File: src/rtl/sprite_dispatcher.sv
// sprite_dispatcher
//   Pulls sprite draw commands from the sprite queue and hands each one to an
//   idle sprite_render channel. Commands whose origin lies outside the
//   framebuffer are popped and dropped (culled). A zero scale is forced to 1.
//   Dispatch and cull totals are kept in saturating counters. frame_idle tells
//   the framebuffer swap logic that the queue is drained and every channel is
//   idle.
//
//   Optional feature: define SPRITE_DISPATCH_RR_EN for round-robin channel
//   selection. Without it the lowest-index idle channel wins.
//
// Ports
//   clock, fb_resetting       clock; asynchronous active-high reset
//   q_dequeue                 one-cycle pop strobe to the queue
//   q_is_empty, q_id, q_x,    queue empty flag and head command fields
//   q_y, q_scale
//   ch_en, ch_rst             per-channel enable / renderer reset
//   ch_id, ch_x, ch_y,        packed per-channel command fields,
//   ch_scale                  channel i at [i*W +: W]
//   ch_finished               per-channel finished from the renderers
//   frame_idle                queue empty and all channels idle (registered)
//   dispatch_cnt, cull_cnt    saturating statistics since reset
module sprite_dispatcher #(
  parameter int NUM_CH    = 4,
  parameter int ID_W      = 8,
  parameter int COORD_W   = 10,
  parameter int FB_WIDTH  = 800,
  parameter int FB_HEIGHT = 600,
  parameter int CNT_W     = 16
) (
  input  logic                      clock,
  input  logic                      fb_resetting,
  output logic                      q_dequeue,
  input  logic                      q_is_empty,
  input  logic [7:0]                q_id,
  input  logic [15:0]               q_x,
  input  logic [15:0]               q_y,
  input  logic [7:0]                q_scale,
  output logic [NUM_CH-1:0]         ch_en,
  output logic [NUM_CH-1:0]         ch_rst,
  output logic [NUM_CH*ID_W-1:0]    ch_id,
  output logic [NUM_CH*COORD_W-1:0] ch_x,
  output logic [NUM_CH*COORD_W-1:0] ch_y,
  output logic [NUM_CH*8-1:0]       ch_scale,
  input  logic [NUM_CH-1:0]         ch_finished,
  output logic                      frame_idle,
  output logic [CNT_W-1:0]          dispatch_cnt,
  output logic [CNT_W-1:0]          cull_cnt
);

  localparam int          IDX_W = (NUM_CH > 1) ? $clog2(NUM_CH) : 1;
  localparam logic [15:0] X_LIM = 16'(FB_WIDTH);
  localparam logic [15:0] Y_LIM = 16'(FB_HEIGHT);

  function automatic logic [CNT_W-1:0] sat_inc(input logic [CNT_W-1:0] v);
    return (&v) ? v : v + CNT_W'(1);
  endfunction

  function automatic logic [7:0] fix_scale(input logic [7:0] s);
    return (s == 8'd0) ? 8'd1 : s;
  endfunction

  logic [NUM_CH-1:0]         ch_en_q, ch_en_d;
  logic [NUM_CH-1:0]         ch_rst_q, ch_rst_d;
  logic [NUM_CH*ID_W-1:0]    ch_id_q, ch_id_d;
  logic [NUM_CH*COORD_W-1:0] ch_x_q, ch_x_d;
  logic [NUM_CH*COORD_W-1:0] ch_y_q, ch_y_d;
  logic [NUM_CH*8-1:0]       ch_scale_q, ch_scale_d;
  logic                      q_dequeue_q, q_dequeue_d;
  logic                      frame_idle_q, frame_idle_d;
  logic [CNT_W-1:0]          dispatch_cnt_q, dispatch_cnt_d;
  logic [CNT_W-1:0]          cull_cnt_q, cull_cnt_d;

  logic [NUM_CH-1:0]         finish;
  logic                      sel_found;
  logic [IDX_W-1:0]          sel_idx;
  logic [IDX_W-1:0]          cand;
  logic                      culled;
  logic                      pop;

`ifdef SPRITE_DISPATCH_RR_EN
  logic [IDX_W-1:0]          rr_ptr_q, rr_ptr_d;
`endif

  // Channel selection: only channels idle at the start of this cycle are
  // candidates, so a channel freed on this edge waits one more cycle.
  always_comb begin
    sel_found = 1'b0;
    sel_idx   = '0;
    cand      = '0;
    for (int k = 0; k < NUM_CH; k++) begin
`ifdef SPRITE_DISPATCH_RR_EN
      cand = IDX_W'((int'(rr_ptr_q) + k) % NUM_CH);
`else
      cand = IDX_W'(k);
`endif
      if (!sel_found && !ch_en_q[cand]) begin
        sel_found = 1'b1;
        sel_idx   = cand;
      end
    end
  end

  // Next-state: finishes, pop/cull/dispatch, statistics, frame_idle.
  always_comb begin
    ch_en_d        = ch_en_q;
    ch_rst_d       = ch_rst_q;
    ch_id_d        = ch_id_q;
    ch_x_d         = ch_x_q;
    ch_y_d         = ch_y_q;
    ch_scale_d     = ch_scale_q;
    q_dequeue_d    = 1'b0;
    dispatch_cnt_d = dispatch_cnt_q;
    cull_cnt_d     = cull_cnt_q;
`ifdef SPRITE_DISPATCH_RR_EN
    rr_ptr_d       = rr_ptr_q;
`endif

    // finished is only honoured on busy channels
    finish   = ch_en_q & ch_finished;
    ch_en_d  = ch_en_q & ~finish;
    ch_rst_d = ch_rst_q | finish;

    culled = (q_x >= X_LIM) || (q_y >= Y_LIM);
    // the cycle after a pop the queue head is still updating, so skip it
    pop    = !q_is_empty && !q_dequeue_q && sel_found;

    if (pop) begin
      q_dequeue_d = 1'b1;
      if (culled) begin
        cull_cnt_d = sat_inc(cull_cnt_q);
      end else begin
        ch_en_d[sel_idx]  = 1'b1;
        ch_rst_d[sel_idx] = 1'b0;
        ch_id_d[int'(sel_idx)*ID_W +: ID_W]       = q_id[ID_W-1:0];
        ch_x_d[int'(sel_idx)*COORD_W +: COORD_W]  = q_x[COORD_W-1:0];
        ch_y_d[int'(sel_idx)*COORD_W +: COORD_W]  = q_y[COORD_W-1:0];
        ch_scale_d[int'(sel_idx)*8 +: 8]          = fix_scale(q_scale);
        dispatch_cnt_d = sat_inc(dispatch_cnt_q);
`ifdef SPRITE_DISPATCH_RR_EN
        rr_ptr_d = IDX_W'((int'(sel_idx) + 1) % NUM_CH);
`endif
      end
    end

    frame_idle_d = q_is_empty && !q_dequeue_q && !(|ch_en_q);
  end

  // State register stage
  always_ff @(posedge clock or posedge fb_resetting) begin
    if (fb_resetting) begin
      ch_en_q        <= '0;
      ch_rst_q       <= '1;
      ch_id_q        <= '0;
      ch_x_q         <= '0;
      ch_y_q         <= '0;
      ch_scale_q     <= '0;
      q_dequeue_q    <= 1'b0;
      frame_idle_q   <= 1'b0;
      dispatch_cnt_q <= '0;
      cull_cnt_q     <= '0;
`ifdef SPRITE_DISPATCH_RR_EN
      rr_ptr_q       <= '0;
`endif
    end else begin
      ch_en_q        <= ch_en_d;
      ch_rst_q       <= ch_rst_d;
      ch_id_q        <= ch_id_d;
      ch_x_q         <= ch_x_d;
      ch_y_q         <= ch_y_d;
      ch_scale_q     <= ch_scale_d;
      q_dequeue_q    <= q_dequeue_d;
      frame_idle_q   <= frame_idle_d;
      dispatch_cnt_q <= dispatch_cnt_d;
      cull_cnt_q     <= cull_cnt_d;
`ifdef SPRITE_DISPATCH_RR_EN
      rr_ptr_q       <= rr_ptr_d;
`endif
    end
  end

  assign q_dequeue    = q_dequeue_q;
  assign ch_en        = ch_en_q;
  assign ch_rst       = ch_rst_q;
  assign ch_id        = ch_id_q;
  assign ch_x         = ch_x_q;
  assign ch_y         = ch_y_q;
  assign ch_scale     = ch_scale_q;
  assign frame_idle   = frame_idle_q;
  assign dispatch_cnt = dispatch_cnt_q;
  assign cull_cnt     = cull_cnt_q;

endmodule

File: config.mk
export PLATFORM = asap7
export DESIGN_NAME = sprite_dispatcher
export DESIGN_NICKNAME = d
export VERILOG_FILES = /design/src/rtl/sprite_dispatcher.sv
export SDC_FILE = /design/constraint.sdc
export NUM_CORES = 1
export LEC_CHECK = 0
export BUFFER_PORTS_ARGS = -buffer_cell BUFx2_ASAP7_75t_R
export CAP_MARGIN = 20
export CORE_MARGIN = 1
export CORE_UTILIZATION = 45
export CORNER = BC
export CTS_CLUSTER_DIAMETER = 40
export DETAILED_ROUTE_END_ITERATION = 8
export GPL_ROUTABILITY_DRIVEN = 0
export PLACE_DENSITY_LB_ADDON = 0.15
export SLEW_MARGIN = 20
export SYNTH_ARGS = -nofsm -noshare
export SYNTH_HDL_FRONTEND = slang
export SYNTH_SLANG_ARGS = --single-unit
File: constraint.sdc
# times in ps, capacitances in fF
create_clock -name clock -period 1250 [get_ports clock]
set_clock_uncertainty 10 [all_clocks]
set_input_delay 62.5 -clock clock [delete_from_list [all_inputs] [get_ports clock]]
set_output_delay 62.5 -clock clock [all_outputs]
set_load 0.5 [all_outputs]
# ---- After elaboration in Yosys (flattened, before gate mapping)
# Index checks and enable logic that the tools add are counted.
# Widths: inputs -> output; s select.
dict set report word_totals {
  regBits 186
  word_cells 78
  out_inout_bits 186
}
dict set report op_classes {
  add_sub_neg 4
  order_cmp 4
  n_mux 19
  n_mul 1
  n_reduce_logical 24
  n_bitwise 10
  n_shift 6
}
# cell count
set op_table {}
lappend op_table {{$bwmux 40} 2}
lappend op_table {{$shiftx 10x33->40} 2}
lappend op_table {{$shiftx 8x33->32} 2}
lappend op_table {{$bwmux 32} 2}
lappend op_table {{$shift 10x33->40 const A} 1}
lappend op_table {{$neg 5->33} 1}
lappend op_table {{$neg 6->33} 1}
lappend op_table {{$shift 8x33->32 const A} 1}
lappend op_table {{$add 16x1->16 const B} 2}
lappend op_table {{$ge 16x10->1 const B} 2}
lappend op_table {{$reduce_and 16->1} 2}
lappend op_table {{$mux 4} 4}
lappend op_table {{$and 4x4->4} 3}
lappend op_table {{$logic_and 1x1->1} 8}
lappend op_table {{$logic_not 1->1} 8}
lappend op_table {{$logic_not 8->1} 1}
lappend op_table {{$mux 8} 1}
lappend op_table {{$not 4->4} 2}
lappend op_table {{$or 4x4->4} 2}
lappend op_table {{$mux 1} 7}
lappend op_table {{$reduce_and 3->1} 2}
lappend op_table {{$mul 2x3->5 const B} 1}
lappend op_table {{$mux 2} 2}
lappend op_table {{$reduce_or 4->1} 1}
lappend op_table {{other kinds (6)} 8}

# ---- Longest topological paths before layout
# Gate-level depths: netlist of the first run.
dict set report depth {
  ltp_word 17
  mapped_depth 9
  depth_no_buf 7
}

# ---- Worst setup path before layout of the first run
# OpenSTA, ideal clock, no wires.
dict set report synth_timing {
  path_kind {input-to-reg}
  from {input q_x[12]}
  to {register ch_id_q[0], in the netlist ch_id[0]}
  path_slack_ps 981.8
  setup_ps 14.7
  cell_stages 8
  t_arrival_ps 243.5
  t_required_ps 1225.3
  cell_sequence {OR4x1 -> AO21x1 -> OR4x2 -> OR4x1 -> BUFx3 -> BUFx6f -> NAND2x1 -> OA21x2}
}
dict set report synth_via {
  elab_chain_cells 4
}
# element line_no
set synth_lines {}
lappend synth_lines {{from (decl)} 36} ;# input logic [15:0] q_x,
lappend synth_lines {{$ge 16x10->1} 124} ;# culled = (q_x >= X_LIM) || (q_y >= Y_LIM);
lappend synth_lines {{$logic_or 1x1->1} 124}
lappend synth_lines {{$not 1->1 (no line)} n/a}
lappend synth_lines {{$reduce_and 2->1 (no line)} n/a}
lappend synth_lines {{to (signal assigned)} 168} ;# ch_id_q <= ch_id_d;
lappend synth_lines {{to (decl)} 65} ;# logic [NUM_CH*ID_W-1:0] ch_id_q, ch_id_d;
# No other way between the ends.
# A chain may end at the register's enable or synchronous reset.

# ---- Worst setup path in the final report of the first run
dict set report layout_timing {
  from {register ch_en_q[1], in the netlist ch_en[1]}
  to {register ch_y_q[32], in the netlist ch_y[32]}
}
# element line_no
set layout_rtl {}
lappend layout_rtl {{from (decl)} 63} ;# logic [NUM_CH-1:0] ch_en_q, ch_en_d;
lappend layout_rtl {{from (signal assigned)} 166} ;# ch_en_q <= ch_en_d;
lappend layout_rtl {{$logic_not 1->1 (*)} 97} ;# if (!sel_found && !ch_en_q[cand]) begin
lappend layout_rtl {{$logic_and 1x1->1 (*)} 97}
lappend layout_rtl {{$mux 1 (*)} 97}
lappend layout_rtl {{$logic_not 1->1} 97}
lappend layout_rtl {{$logic_and 1x1->1} 97}
lappend layout_rtl {{$mux 1 (*)} 97}
lappend layout_rtl {{$logic_not 1->1} 97}
lappend layout_rtl {{$logic_and 1x1->1} 97}
lappend layout_rtl {{$mux 1 (*)} 97}
lappend layout_rtl {{$logic_and 1x1->1 (*)} 126} ;# pop = !q_is_empty && !q_dequeue_q && sel_found;
lappend layout_rtl {{net pop} 79} ;# logic pop;
lappend layout_rtl {{$reduce_and 2->1 (no line) (*)} n/a}
lappend layout_rtl {{to (signal assigned)} 170} ;# ch_y_q <= ch_y_d;
lappend layout_rtl {{to (decl)} 67} ;# logic [NUM_CH*COORD_W-1:0] ch_y_q, ch_y_d;
# The timed path passes the listed nets; every way through them passes the cells marked *.

==> results of run 1 <==
power by group through the flow:
stage                     Clock [mW]  Combinational, mW  Sequential [mW]
after global routing           0.191             0.0596            0.180
after global placement             0             0.0551            0.184
after detailed placement           0             0.0561            0.184
final                          0.183             0.0563            0.179
after floorplan                    0             0.0369            0.185
after CTS                      0.185             0.0564            0.180
registers in the layout (all words and copies together) (netlist names):
register and count:
dispatch_cnt 16, frame_idle 1, ch_x 40, ch_rst 4, q_dequeue 1, ch_scale 32
cull_cnt 16, ch_id 32, ch_y 40, ch_en 4
metrics by stage:
step           power [mW]  setup WS (ps)  utilization, %  std cells
3_3_place_gp       0.2389          873.9           54.96       1350
6_report           0.4189          940.9           57.73       1393
5_1_grt            0.4305          933.8           57.73       1393
4_1_cts            0.4210          941.7           57.70       1392
3_5_place_dp       0.2396          898.2           55.68       1357
2_1_floorplan      0.2220          692.1               -       1027
timing repair:
action                                 CTS  global route
hold buffers                             4             1
endpoints found under the hold margin    4             3
resized for setup                        0             0
layout by cell type (no fill, tap or decap), types with 2 or more instances in the layout:
cell	count
TIEHIx1	186
OA21x2	72
OR3x1	10
INVx5	6
AND3x1	56
AOI21x1	6
OR5x1	4
OR4x2	4
BUFx10	17
INVx1	190
OAI21x1	7
INVx3	2
BUFx6f	2
AND2x2	32
OR2x2	4
NAND2x1	72
OR4x1	16
AND5x1	2
XNOR2x2	20
BUFx8	2
BUFx16f	5
BUFx2	246
NOR2x1	17
NAND3x1	2
AND4x1	8
XNOR2x1	4
OR3x2	2
AO21x1	82
INVx4	2
DFFASRHQNx1	186
layer usage:
layer	up-vias	share of wire [%]	GRT usage (%)
M1	3257	-	-
M2	4866	38	23.83
M3	611	46	18.77
M4	137	12	4.001
M5	0	4.0	2.945
M6	0	0	0
M7	-	0	0
layout make-up:
cell class                 count  area, um^2  area share (%)
clock buffer                  21       4.024           2.561
clock inverter                10       1.181          0.7517
inverter                     192       8.442           5.374
multi-input combinational    422       41.20           26.23
sequential                   186       70.51           44.88
tap                          122       3.558           2.264
tie                          186       8.136           5.179
timing repair buffer         254       20.05           12.76
path summary, 6_finish.rpt:
check	from	end	cells after the start
min	q_x[4]	ch_x[14]$_DFFE_PP0P_	2
max reg2reg	ch_en[1]$_DFF_PP0_	ch_y[32]$_DFFE_PP0P_	7
min reg2reg	dispatch_cnt[15]$_DFFE_PP0P_	dispatch_cnt[15]$_DFFE_PP0P_	1
max	ch_en[1]$_DFF_PP0_	ch_y[32]$_DFFE_PP0P_	7
min in group asynchronous	fb_resetting	dispatch_cnt[12]$_DFFE_PP0P_	3
max in group asynchronous	fb_resetting	ch_rst[3]$_DFF_PP1_	4
kinds of logic (layout without fill, tap and decap cells):
kind of cell           after synthesis  count (layout)  share of synthesized area, %
flip-flops                         186             186                         56.95
AND/OR/NAND/NOR                    229             229                         16.82
AO/OA/AOI/OAI                      169             169                         13.28
other                                1             186                       0.03533
XOR/XNOR                            24              24                         3.156
buffers and inverters              233             477                         9.752
==> run summary, run 1 <==
outcome - completed
Avg Cell Area, Syn - 0.1470 um^2
setup TNS - 0 ps
f_max - 3235 MHz
final WL - 2833 um
Slew @ Worst Pin - 200.8 ps
Distinct cells, synth - 29
WL/cell - 2.034 um
M4 wire len - 343 um
slowest stage delay, CP - 98 ps
number of vias per cell - 6.368
fin crit period - 309.1 ps
Max Cap Viol - 0
WP data arrival - 347 ps
nets@finish - 1314
die width - 18.59 um
post-synthesis cell type with the largest combined area - DFFASRHQNx1
initial cell density of the core - 45.49%
Final setup viols - 0
clk root buf - BUFx4
Slew Limit Headroom - 37.25%
M2 WL - 1064 um
share of cells above drive strength 1 - 33.20%
Synth Instances - 842
Synth Cell Area - 123.8 um^2
Antenna Cells - 0
Ports - 241
Die Ht - 18.59 um
# rows - 61
warning count from the yosys run - 1
Detailed Routing Iterations Pass 1 - 4
synthesis-to-finish area growth - 26.90%
cell with the most instances after synthesis - INVx1
CTS sink cnt - 186
WP buf/inv - 1
TritonCTS Buffers - 17
Post-DRT Antenna Nets - 0
CORE AREA - 272.2 um^2
Design Area, Final - 157.1 um^2
total grt overflow - 0
synth top area cells - DFFASRHQNx1, INVx1, OA21x2
final worst path period share - 24.73%
internal power - 291.7 uW
PwrDens - 2666 nW/um^2
CP Launch Type - flop
synth cell count leaders - INVx1, DFFASRHQNx1, AO21x1, NAND2x1, OA21x2
GRT Util Overall - 9.978%
via count - 8871
clk buf depth - 2
FILL cells - 1553
Clock Latency Late Sink - 65 ps
first-pass GRT wire length - 4378 um
TritonCTS clock tree - done
delay-heaviest family, CP - simple AND/OR/NAND/NOR gates
Main synth FF type - DFFASRHQNx1
Logic pwr share - 13.4%
Seq pwr share - 42.8%
DR iter-0 viols - 198
Die Area - 345.4 um^2
CP cell instances - OR3x1 > NOR2x1 > OR3x2 > INVx2 > AND3x1 > AND2x2 > AO21x1
port buffer count - 240
Crit Path Class - flop to flop
worst vdd ir - 1.333 mV
worst reg2reg setup slack - 941 ps
Final HPWL DP - 2074 um
Critical Path Slowest Stage Cell - AND3x1
Tightest Hold Check Type - input pin to flop
vias in the first global route - 8194
# DRC - 0
largest net degree at the start of global routing - 104
synthesized flop and latch total - 186
register area share after synthesis - 56.95%
final hold violation count - 0
RSZ-0062 raised after global routing - false
area post-placement - 151.5 um^2
M3 wire length - 1313 um
clock share of power - 43.7%
Worst EP required - 1288 ps
Lkg Pwr - 92.78 nW
Post-CTS Setup Bufs - 0
top cell type's share of synthesized area - 56.95%
sw frac - 30.34%
Worst-path clk slew - 15 ps
Post-synth ARST share - 100.0%
Switch Pwr - 127.1 uW
max-slew violations - 0
Setup crit end kind - flop
hold slack final - 5.511 ps
H-tree depth - 4
crit-path max FO - 35
Note: power is estimated with default switching activity, not from simulation.
==> run 2: changes to the inputs <==
--- a/config.mk
+++ b/config.mk
@@ -5,6 +5,7 @@
 export SDC_FILE = /design/constraint.sdc
 export NUM_CORES = 1
 export LEC_CHECK = 0
+export ABC_AREA = 1
 export BUFFER_PORTS_ARGS = -buffer_cell BUFx2_ASAP7_75t_R
 export CAP_MARGIN = 20
 export CORE_MARGIN = 1
==> constraint.sdc (replaced) <==
# times in ps, capacitances in fF
create_clock -name clock -period 300 [get_ports clock]
set_clock_uncertainty 10 [all_clocks]
set_input_delay 15 -clock clock [delete_from_list [all_inputs] [get_ports clock]]
set_output_delay 15 -clock clock [all_outputs]
set_load 0.5 [all_outputs]
==> run 2 against run 1 <==
Against the previous run:
- critical path type unchanged
- total power grew to 3.7 times the previous value
- clock-buffer cell count rose by 1
- critical endpoint is now ch_y[14]$_DFFE_PP0P_
- hold slack got worse by 1.6 ps
==> run summary, run 2 <==
Final setup viols - 0 (unchanged)
Worst-path clk slew - 16 ps (was 15 ps)
synth cell count leaders - OAI21x1, INVx1, DFFASRHQNx1, NAND2x1, NOR2x1 (was INVx1, DFFASRHQNx1, AO21x1, NAND2x1, OA21x2)
Avg Cell Area, Syn - 0.1458 um^2 (was 0.1470 um^2)
DR iter-0 viols - 183 (was 198)
PwrDens - 7970 nW/um^2 (was 2666 nW/um^2)
CORE AREA - 328.2 um^2 (was 272.2 um^2)
WP buf/inv - 3 (was 1)
Antenna Cells - 0 (unchanged)
warning count from the yosys run - 1 (unchanged)
clk buf depth - 2 (unchanged)
RSZ-0062 raised after global routing - false (unchanged)
synth top area cells - DFFASRHQNx1, OAI21x1, INVx1 (was DFFASRHQNx1, INVx1, OA21x2)
Post-synth ARST share - 100.0% (unchanged)
post-synthesis cell type with the largest combined area - DFFASRHQNx1 (unchanged)
H-tree depth - 4 (unchanged)
worst setup path startpoint - ch_en[1]$_DFF_PP0_ (unchanged)
top cell type's share of synthesized area - 47.36% (was 56.95%)
worst reg2reg setup slack - 11 ps (was 941 ps)
die width - 20.19 um (was 18.59 um)
final hold violation count - 0 (unchanged)
vias in the first global route - 10670 (was 8194)
TritonCTS Buffers - 17 (unchanged)
fin crit period - 289.2 ps (was 309.1 ps)
Detailed Routing Iterations Pass 1 - 4 (unchanged)
Hold Path Origin - q_is_empty (was q_x[4])
final worst path period share - 96.39% (was 24.73%)
setup TNS - 0 ps (unchanged)
Max Cap Viol - 0 (unchanged)
crit-path max FO - 15 (was 35)
Clock Latency Late Sink - 65 ps (about the same)
first-pass GRT wire length - 5611 um (was 4378 um)
slowest stage delay, CP - 60 ps (was 98 ps)
commonest non-fill, non-tap cell in the layout - BUFx2 (unchanged)
# rows - 67 (was 61)
most frequent cells in the layout - BUFx2, OAI21x1, INVx1, DFFASRHQNx1, TIEHIx1 (was BUFx2, INVx1, DFFASRHQNx1, TIEHIx1, AO21x1)
GRT Util Overall - 10.83% (was 9.978%)
Slew Limit Headroom - 31.97% (was 37.25%)
nets@finish - 1723 (was 1314)
CTS sink cnt - 186 (unchanged)
WL/cell - 1.987 um (was 2.034 um)
outcome - completed (unchanged)
Die Area - 407.6 um^2 (was 345.4 um^2)
Ports - 241 (unchanged)
Synth Cell Area - 148.9 um^2 (was 123.8 um^2)
Synth Instances - 1021 (was 842)
Distinct cells, synth - 33 (was 29)
Final HPWL DP - 2562 um (was 2074 um)
number of vias per cell - 6.350 (was 6.368)
cell with the most instances after synthesis - OAI21x1 (was INVx1)
Setup crit end kind - flop (unchanged)
clk root buf - BUFx4 (unchanged)
Post-CTS Hold Buffers - 219 (was 4)
share of cells above drive strength 1 - 34.54% (was 33.20%)
Lkg Pwr - 103.1 nW (was 92.78 nW)
WP data arrival - 328 ps (was 347 ps)
delay-heaviest family, CP - simple AND/OR/NAND/NOR gates (unchanged)
port buffer count - 240 (unchanged)
CP cell instances - NOR2x2 > NAND2x2 > OA21x2 > INVx5 > NOR3x2 > NAND2x2 > BUFx6f > OAI21x1 > BUFx2 (was OR3x1 > NOR2x1 > OR3x2 > INVx2 > AND3x1 > AND2x2 > AO21x1)
final WL - 3602 um (was 2833 um)
register area share after synthesis - 47.36% (was 56.95%)
synthesis-to-finish area growth - 32.15% (was 26.90%)
worst vdd ir - 3.992 mV (was 1.333 mV)
# DRC - 0 (unchanged)
Critical Path Slowest Stage Cell - DFFASRHQNx1 (was AND3x1)
Tightest Hold Check Type - input pin to flop (unchanged)
Post-CTS Setup Bufs - 0 (unchanged)
TritonCTS clock tree - done (unchanged)
largest net degree at the start of global routing - 61 (was 104)
Die Ht - 20.19 um (was 18.59 um)
via count - 11510 (was 8871)
total grt overflow - 0 (unchanged)
Crit path top cell by count - NAND2x2
Crit Path Class - flop to flop (unchanged)
Post-DRT Antenna Nets - 0 (unchanged)
r2r startpoint - ch_en[1]$_DFF_PP0_ (unchanged)
CP Launch Type - flop (unchanged)
total chip power - 1.568 mW (was 418.9 uW)
Slew @ Worst Pin - 217.7 ps (was 200.8 ps)
synthesized flop and latch total - 186 (unchanged)
post-cts resize count - 0 (unchanged)
f_max - 3458 MHz (was 3235 MHz)
Worst EP required - 338 ps (was 1288 ps)
Main synth FF type - DFFASRHQNx1 (unchanged)
max-slew violations - 0 (unchanged)
hold slack final - 3.915 ps (was 5.511 ps)
initial cell density of the core - 45.36% (was 45.49%)
-- run 2: path summary, 6_finish.rpt --
kind	cells past startpoint	end
max	9	ch_y[14]$_DFFE_PP0P_
min	6	frame_idle$_DFF_PP0_
max reg2reg	9	ch_y[14]$_DFFE_PP0P_
min reg2reg	1	frame_idle$_DFF_PP0_
max in group asynchronous	8	ch_y[12]$_DFFE_PP0P_
min in group asynchronous	7	ch_rst[0]$_DFF_PP1_
-- run 2: cell type report --
type | instances | area, um^2
Multi-Input combinational cell | 544 | 61.59
Fill cell | 1775 | 131.5
Tap cell | 134 | 3.907
Clock inverter | 8 | 0.7290
Timing Repair Buffer | 495 | 37.02
Clock buffer | 22 | 4.155
Sequential cell | 186 | 70.51
Inverter | 238 | 10.72
Tie cell | 186 | 8.136
-- run 2: worst min-delay path, cell delays in order --
cell	delay (ps)
BUFx2	10
BUFx2	14
BUFx2	14
AND4x1	12
BUFx2	13
AND3x1	10
-- run 2: cells by family after synthesis --
| group | synth area share (%) |
|---|---|
| simple gates | 12.97 |
| buf+inv | 11.29 |
| xor+xnor | 2.262 |
| flops | 47.36 |
| compound gates | 26.10 |
| other cells | 0.02938 |
-- run 2: per-layer routing --
layer,vias up,wire length [um],track usage [%]
M1,4270,-,-
M6,0,0,0
M5,0,110,2.424
M3,755,1766,21.84
M7,-,0,0
M2,6340,1322,25.21
M4,147,403,3.575
-- run 2: through the flow --
stage,area (um^2),cells,worst slack (ps),util (%)
finish,196.8,1813,10.82,59.95
global route,196.8,1813,1.806,59.95
CTS,196.8,1813,13.87,59.95
detailed placement,175.9,1564,32.56,53.59
global placement,175.9,1564,34.04,53.59
floorplan,157.0,1206,29.16,-
-- run 2: power breakdown --
group / internal [mW] / leakage [nW] / switching (mW) / total (mW)
logic: 0.111 / 80.0 / 0.137 / 0.248
registers: 0.546 / 18.7 / 0.0168 / 0.563
clock network: 0.400 / 4.46 / 0.357 / 0.757
==> run 3: changes to the inputs <==
--- a/config.mk
+++ b/config.mk
@@ -14,7 +14,7 @@
 export CTS_CLUSTER_DIAMETER = 40
 export DETAILED_ROUTE_END_ITERATION = 8
 export GPL_ROUTABILITY_DRIVEN = 0
-export PLACE_DENSITY_LB_ADDON = 0.15
+export PLACE_DENSITY = 0.7
 export SLEW_MARGIN = 20
 export SYNTH_ARGS = -nofsm -noshare
 export SYNTH_HDL_FRONTEND = slang
==> constraint.sdc (replaced) <==
# times in ps, capacitances in fF
create_clock -name clock -period 370 [get_ports clock]
set_clock_uncertainty 10 [all_clocks]
set_input_delay 18.5 -clock clock [delete_from_list [all_inputs] [get_ports clock]]
set_output_delay 18.5 -clock clock [all_outputs]
set_load 0.5 [all_outputs]
==> run 3 against run 2 <==
Against the previous run:
- cell area fell by 1.2%
- hold slack got worse by 2.0 ps
- clock-buffer cell count did not move
- fmax fell by 3.9%
- worst setup slack improved by 58 ps
- first-iteration DRC count rose by 26%
- largest power group unchanged
- highest routed layer unchanged
- sequential share of layout area rose by 0.44 points
- sequential power fell by 19%
- flip-flop and latch count did not move
==> run summary, run 3 (synthesis gave the netlist of run 2 again) <==
Worst EP required - 409 ps (was 338 ps)
WL/cell - 2.007 um (was 1.987 um)
non-filler cells, final - 1778 (was 1813)
Final HPWL DP - 2500 um (was 2562 um)
worst slack at placement - 88.24 ps (was 32.56 ps)
Ports - 241 (unchanged)
TritonCTS clock tree - done (unchanged)
most frequent cells in the layout - BUFx2, OAI21x1, INVx1, DFFASRHQNx1, TIEHIx1 (unchanged)
final hold violation count - 0 (unchanged)
final worst path period share - 81.35% (was 96.39%)
# DRC - 0 (unchanged)
initial cell density of the core - 45.36% (unchanged)
Die Ht - 20.19 um (unchanged)
CORE AREA - 328.2 um^2 (unchanged)
number of vias per cell - 6.460 (was 6.350)
Max Cap Viol - 0 (unchanged)
Crit Path Class - flop to flop (unchanged)
port buffer count - 240 (unchanged)
f_max - 3322 MHz (was 3458 MHz)
clk root buf - BUFx4 (unchanged)
Setup crit end kind - flop (unchanged)
setup TNS - 0 ps (unchanged)
worst vdd ir - 2.971 mV (was 3.992 mV)
# rows - 67 (unchanged)
outcome - completed (unchanged)
synthesis-to-finish area growth - 30.56% (was 32.15%)
max-slew violations - 0 (unchanged)
GRT Util Overall - 10.76% (was 10.83%)
H-tree depth - 4 (unchanged)
total grt overflow - 0 (unchanged)
total chip power - 1.272 mW (was 1.568 mW)
Antenna Cells - 0 (unchanged)
Post-Place Cells - 1543 (was 1564)
die width - 20.19 um (unchanged)
first-pass GRT wire length - 5594 um (was 5611 um)
fin crit period - 301.0 ps (was 289.2 ps)
Detailed Routing Iterations Pass 1 - 6 (was 4)
Slew Limit Headroom - 58.49% (was 31.97%)
RSZ-0062 raised after global routing - false (unchanged)
Tightest Hold Check Type - input pin to flop (unchanged)
hold slack final - 1.866 ps (was 3.915 ps)
largest net degree at the start of global routing - 63 (was 61)
commonest non-fill, non-tap cell in the layout - BUFx2 (unchanged)
Worst-path clk slew - 14 ps (was 16 ps)
Lkg Pwr - 100.6 nW (was 103.1 nW)
Clock Latency Late Sink - 65 ps (about the same)
PwrDens - 6545 nW/um^2 (was 7970 nW/um^2)
crit-path max FO - 22 (was 15)
clk buf depth - 2 (unchanged)
WP data arrival - 340 ps (was 328 ps)
CP Launch Type - flop (unchanged)
post-route setup slack - 69.00 ps (was 10.82 ps)
CTS sink cnt - 186 (unchanged)
share of cells above drive strength 1 - 33.15% (was 34.54%)
via count - 11490 (was 11510)
TritonCTS Buffers - 17 (unchanged)
Final setup viols - 0 (unchanged)
Die Area - 407.6 um^2 (unchanged)
Slew @ Worst Pin - 132.8 ps (was 217.7 ps)
Post-DRT Antenna Nets - 0 (unchanged)
vias in the first global route - 10520 (was 10670)
final WL - 3569 um (was 3602 um)
DR iter-0 viols - 230 (was 183)
nets@finish - 1687 (was 1723)
## run 3: cell count changes in the layout (fill, tap and decap cells not counted)
cell	change
BUFx12	-1
BUFx2	-16
BUFx24	+1
BUFx3	-21
BUFx6f	-1
BUFx8	+2
CKINVDCx5p33	+1
INVx3	+4
INVx4	-2
INVx5	-2
## run 3: metal layers
metal | GRT usage [%] | part of all wire (%) | up-vias | wire length (um)
M3 | 21.91 | 50 | 769 | 1767
M6 | 0 | 0 | 0 | 0
M2 | 24.34 | 35 | 6370 | 1261
M5 | 2.514 | 3.3 | 0 | 119
M7 | 0 | 0 | - | 0
M1 | - | - | 4199 | -
M4 | 3.976 | 12 | 148 | 421
## run 3: critical path: stages (launching register included)
cell	delay [ps]
DFFASRHQNx1	60
NOR2x2	22
NAND2x2	12
OA21x2	27
INVx5	18
NOR3x2	26
NAND2x2	36
BUFx6f	36
OAI21x1	15
BUFx2	15
## run 3: cell type report
| type | count | area, um^2 |
|---|---|---|
| clock inverter | 9 | 0.9623 |
| multi-input combinational | 544 | 61.59 |
| fill | 1693 | 133.8 |
| tap | 134 | 3.907 |
| inverter | 238 | 10.72 |
| tie | 186 | 8.136 |
| clock buffer | 22 | 4.199 |
| sequential | 186 | 70.51 |
| timing repair buffer | 459 | 34.38 |
## run 3: worst paths after layout
kind	cells after the start	endpoint	from	slack (ps)
min in group asynchronous	6	ch_en[0]$_DFF_PP0_	fb_resetting	7
setup / recovery	9	ch_x[30]$_DFFE_PP0P_	ch_en[1]$_DFF_PP0_	69
setup reg to reg	9	ch_x[30]$_DFFE_PP0P_	ch_en[1]$_DFF_PP0_	69
hold reg to reg	1	frame_idle$_DFF_PP0_	q_dequeue$_DFF_PP0_	30
max in group asynchronous	7	ch_y[32]$_DFFE_PP0P_	fb_resetting	256
hold / removal	6	ch_y[10]$_DFFE_PP0P_	q_y[0]	2
## run 3: what timing repair did
item	in CTS	in global routing
endpoints found under the hold margin	221	2
setup buffers	0	0
resized for setup	0	0
hold buffers	203	1
## run 3: power by group
group          switching [mW]  internal, mW  total [mW]
clock network           0.289         0.328       0.617
registers              0.0136         0.443       0.457
logic                   0.111        0.0876       0.199
## run 3: stage by stage
| step | util [%] | cell area (um^2) |
|---|---|---|
| 2_1_floorplan | - | 157.0 |
| 3_3_place_gp | 53.12 | 174.4 |
| 3_5_place_dp | 53.12 | 174.4 |
| 4_1_cts | 59.20 | 194.3 |
| 5_1_grt | 59.23 | 194.4 |
| 6_report | 59.23 | 194.4 |
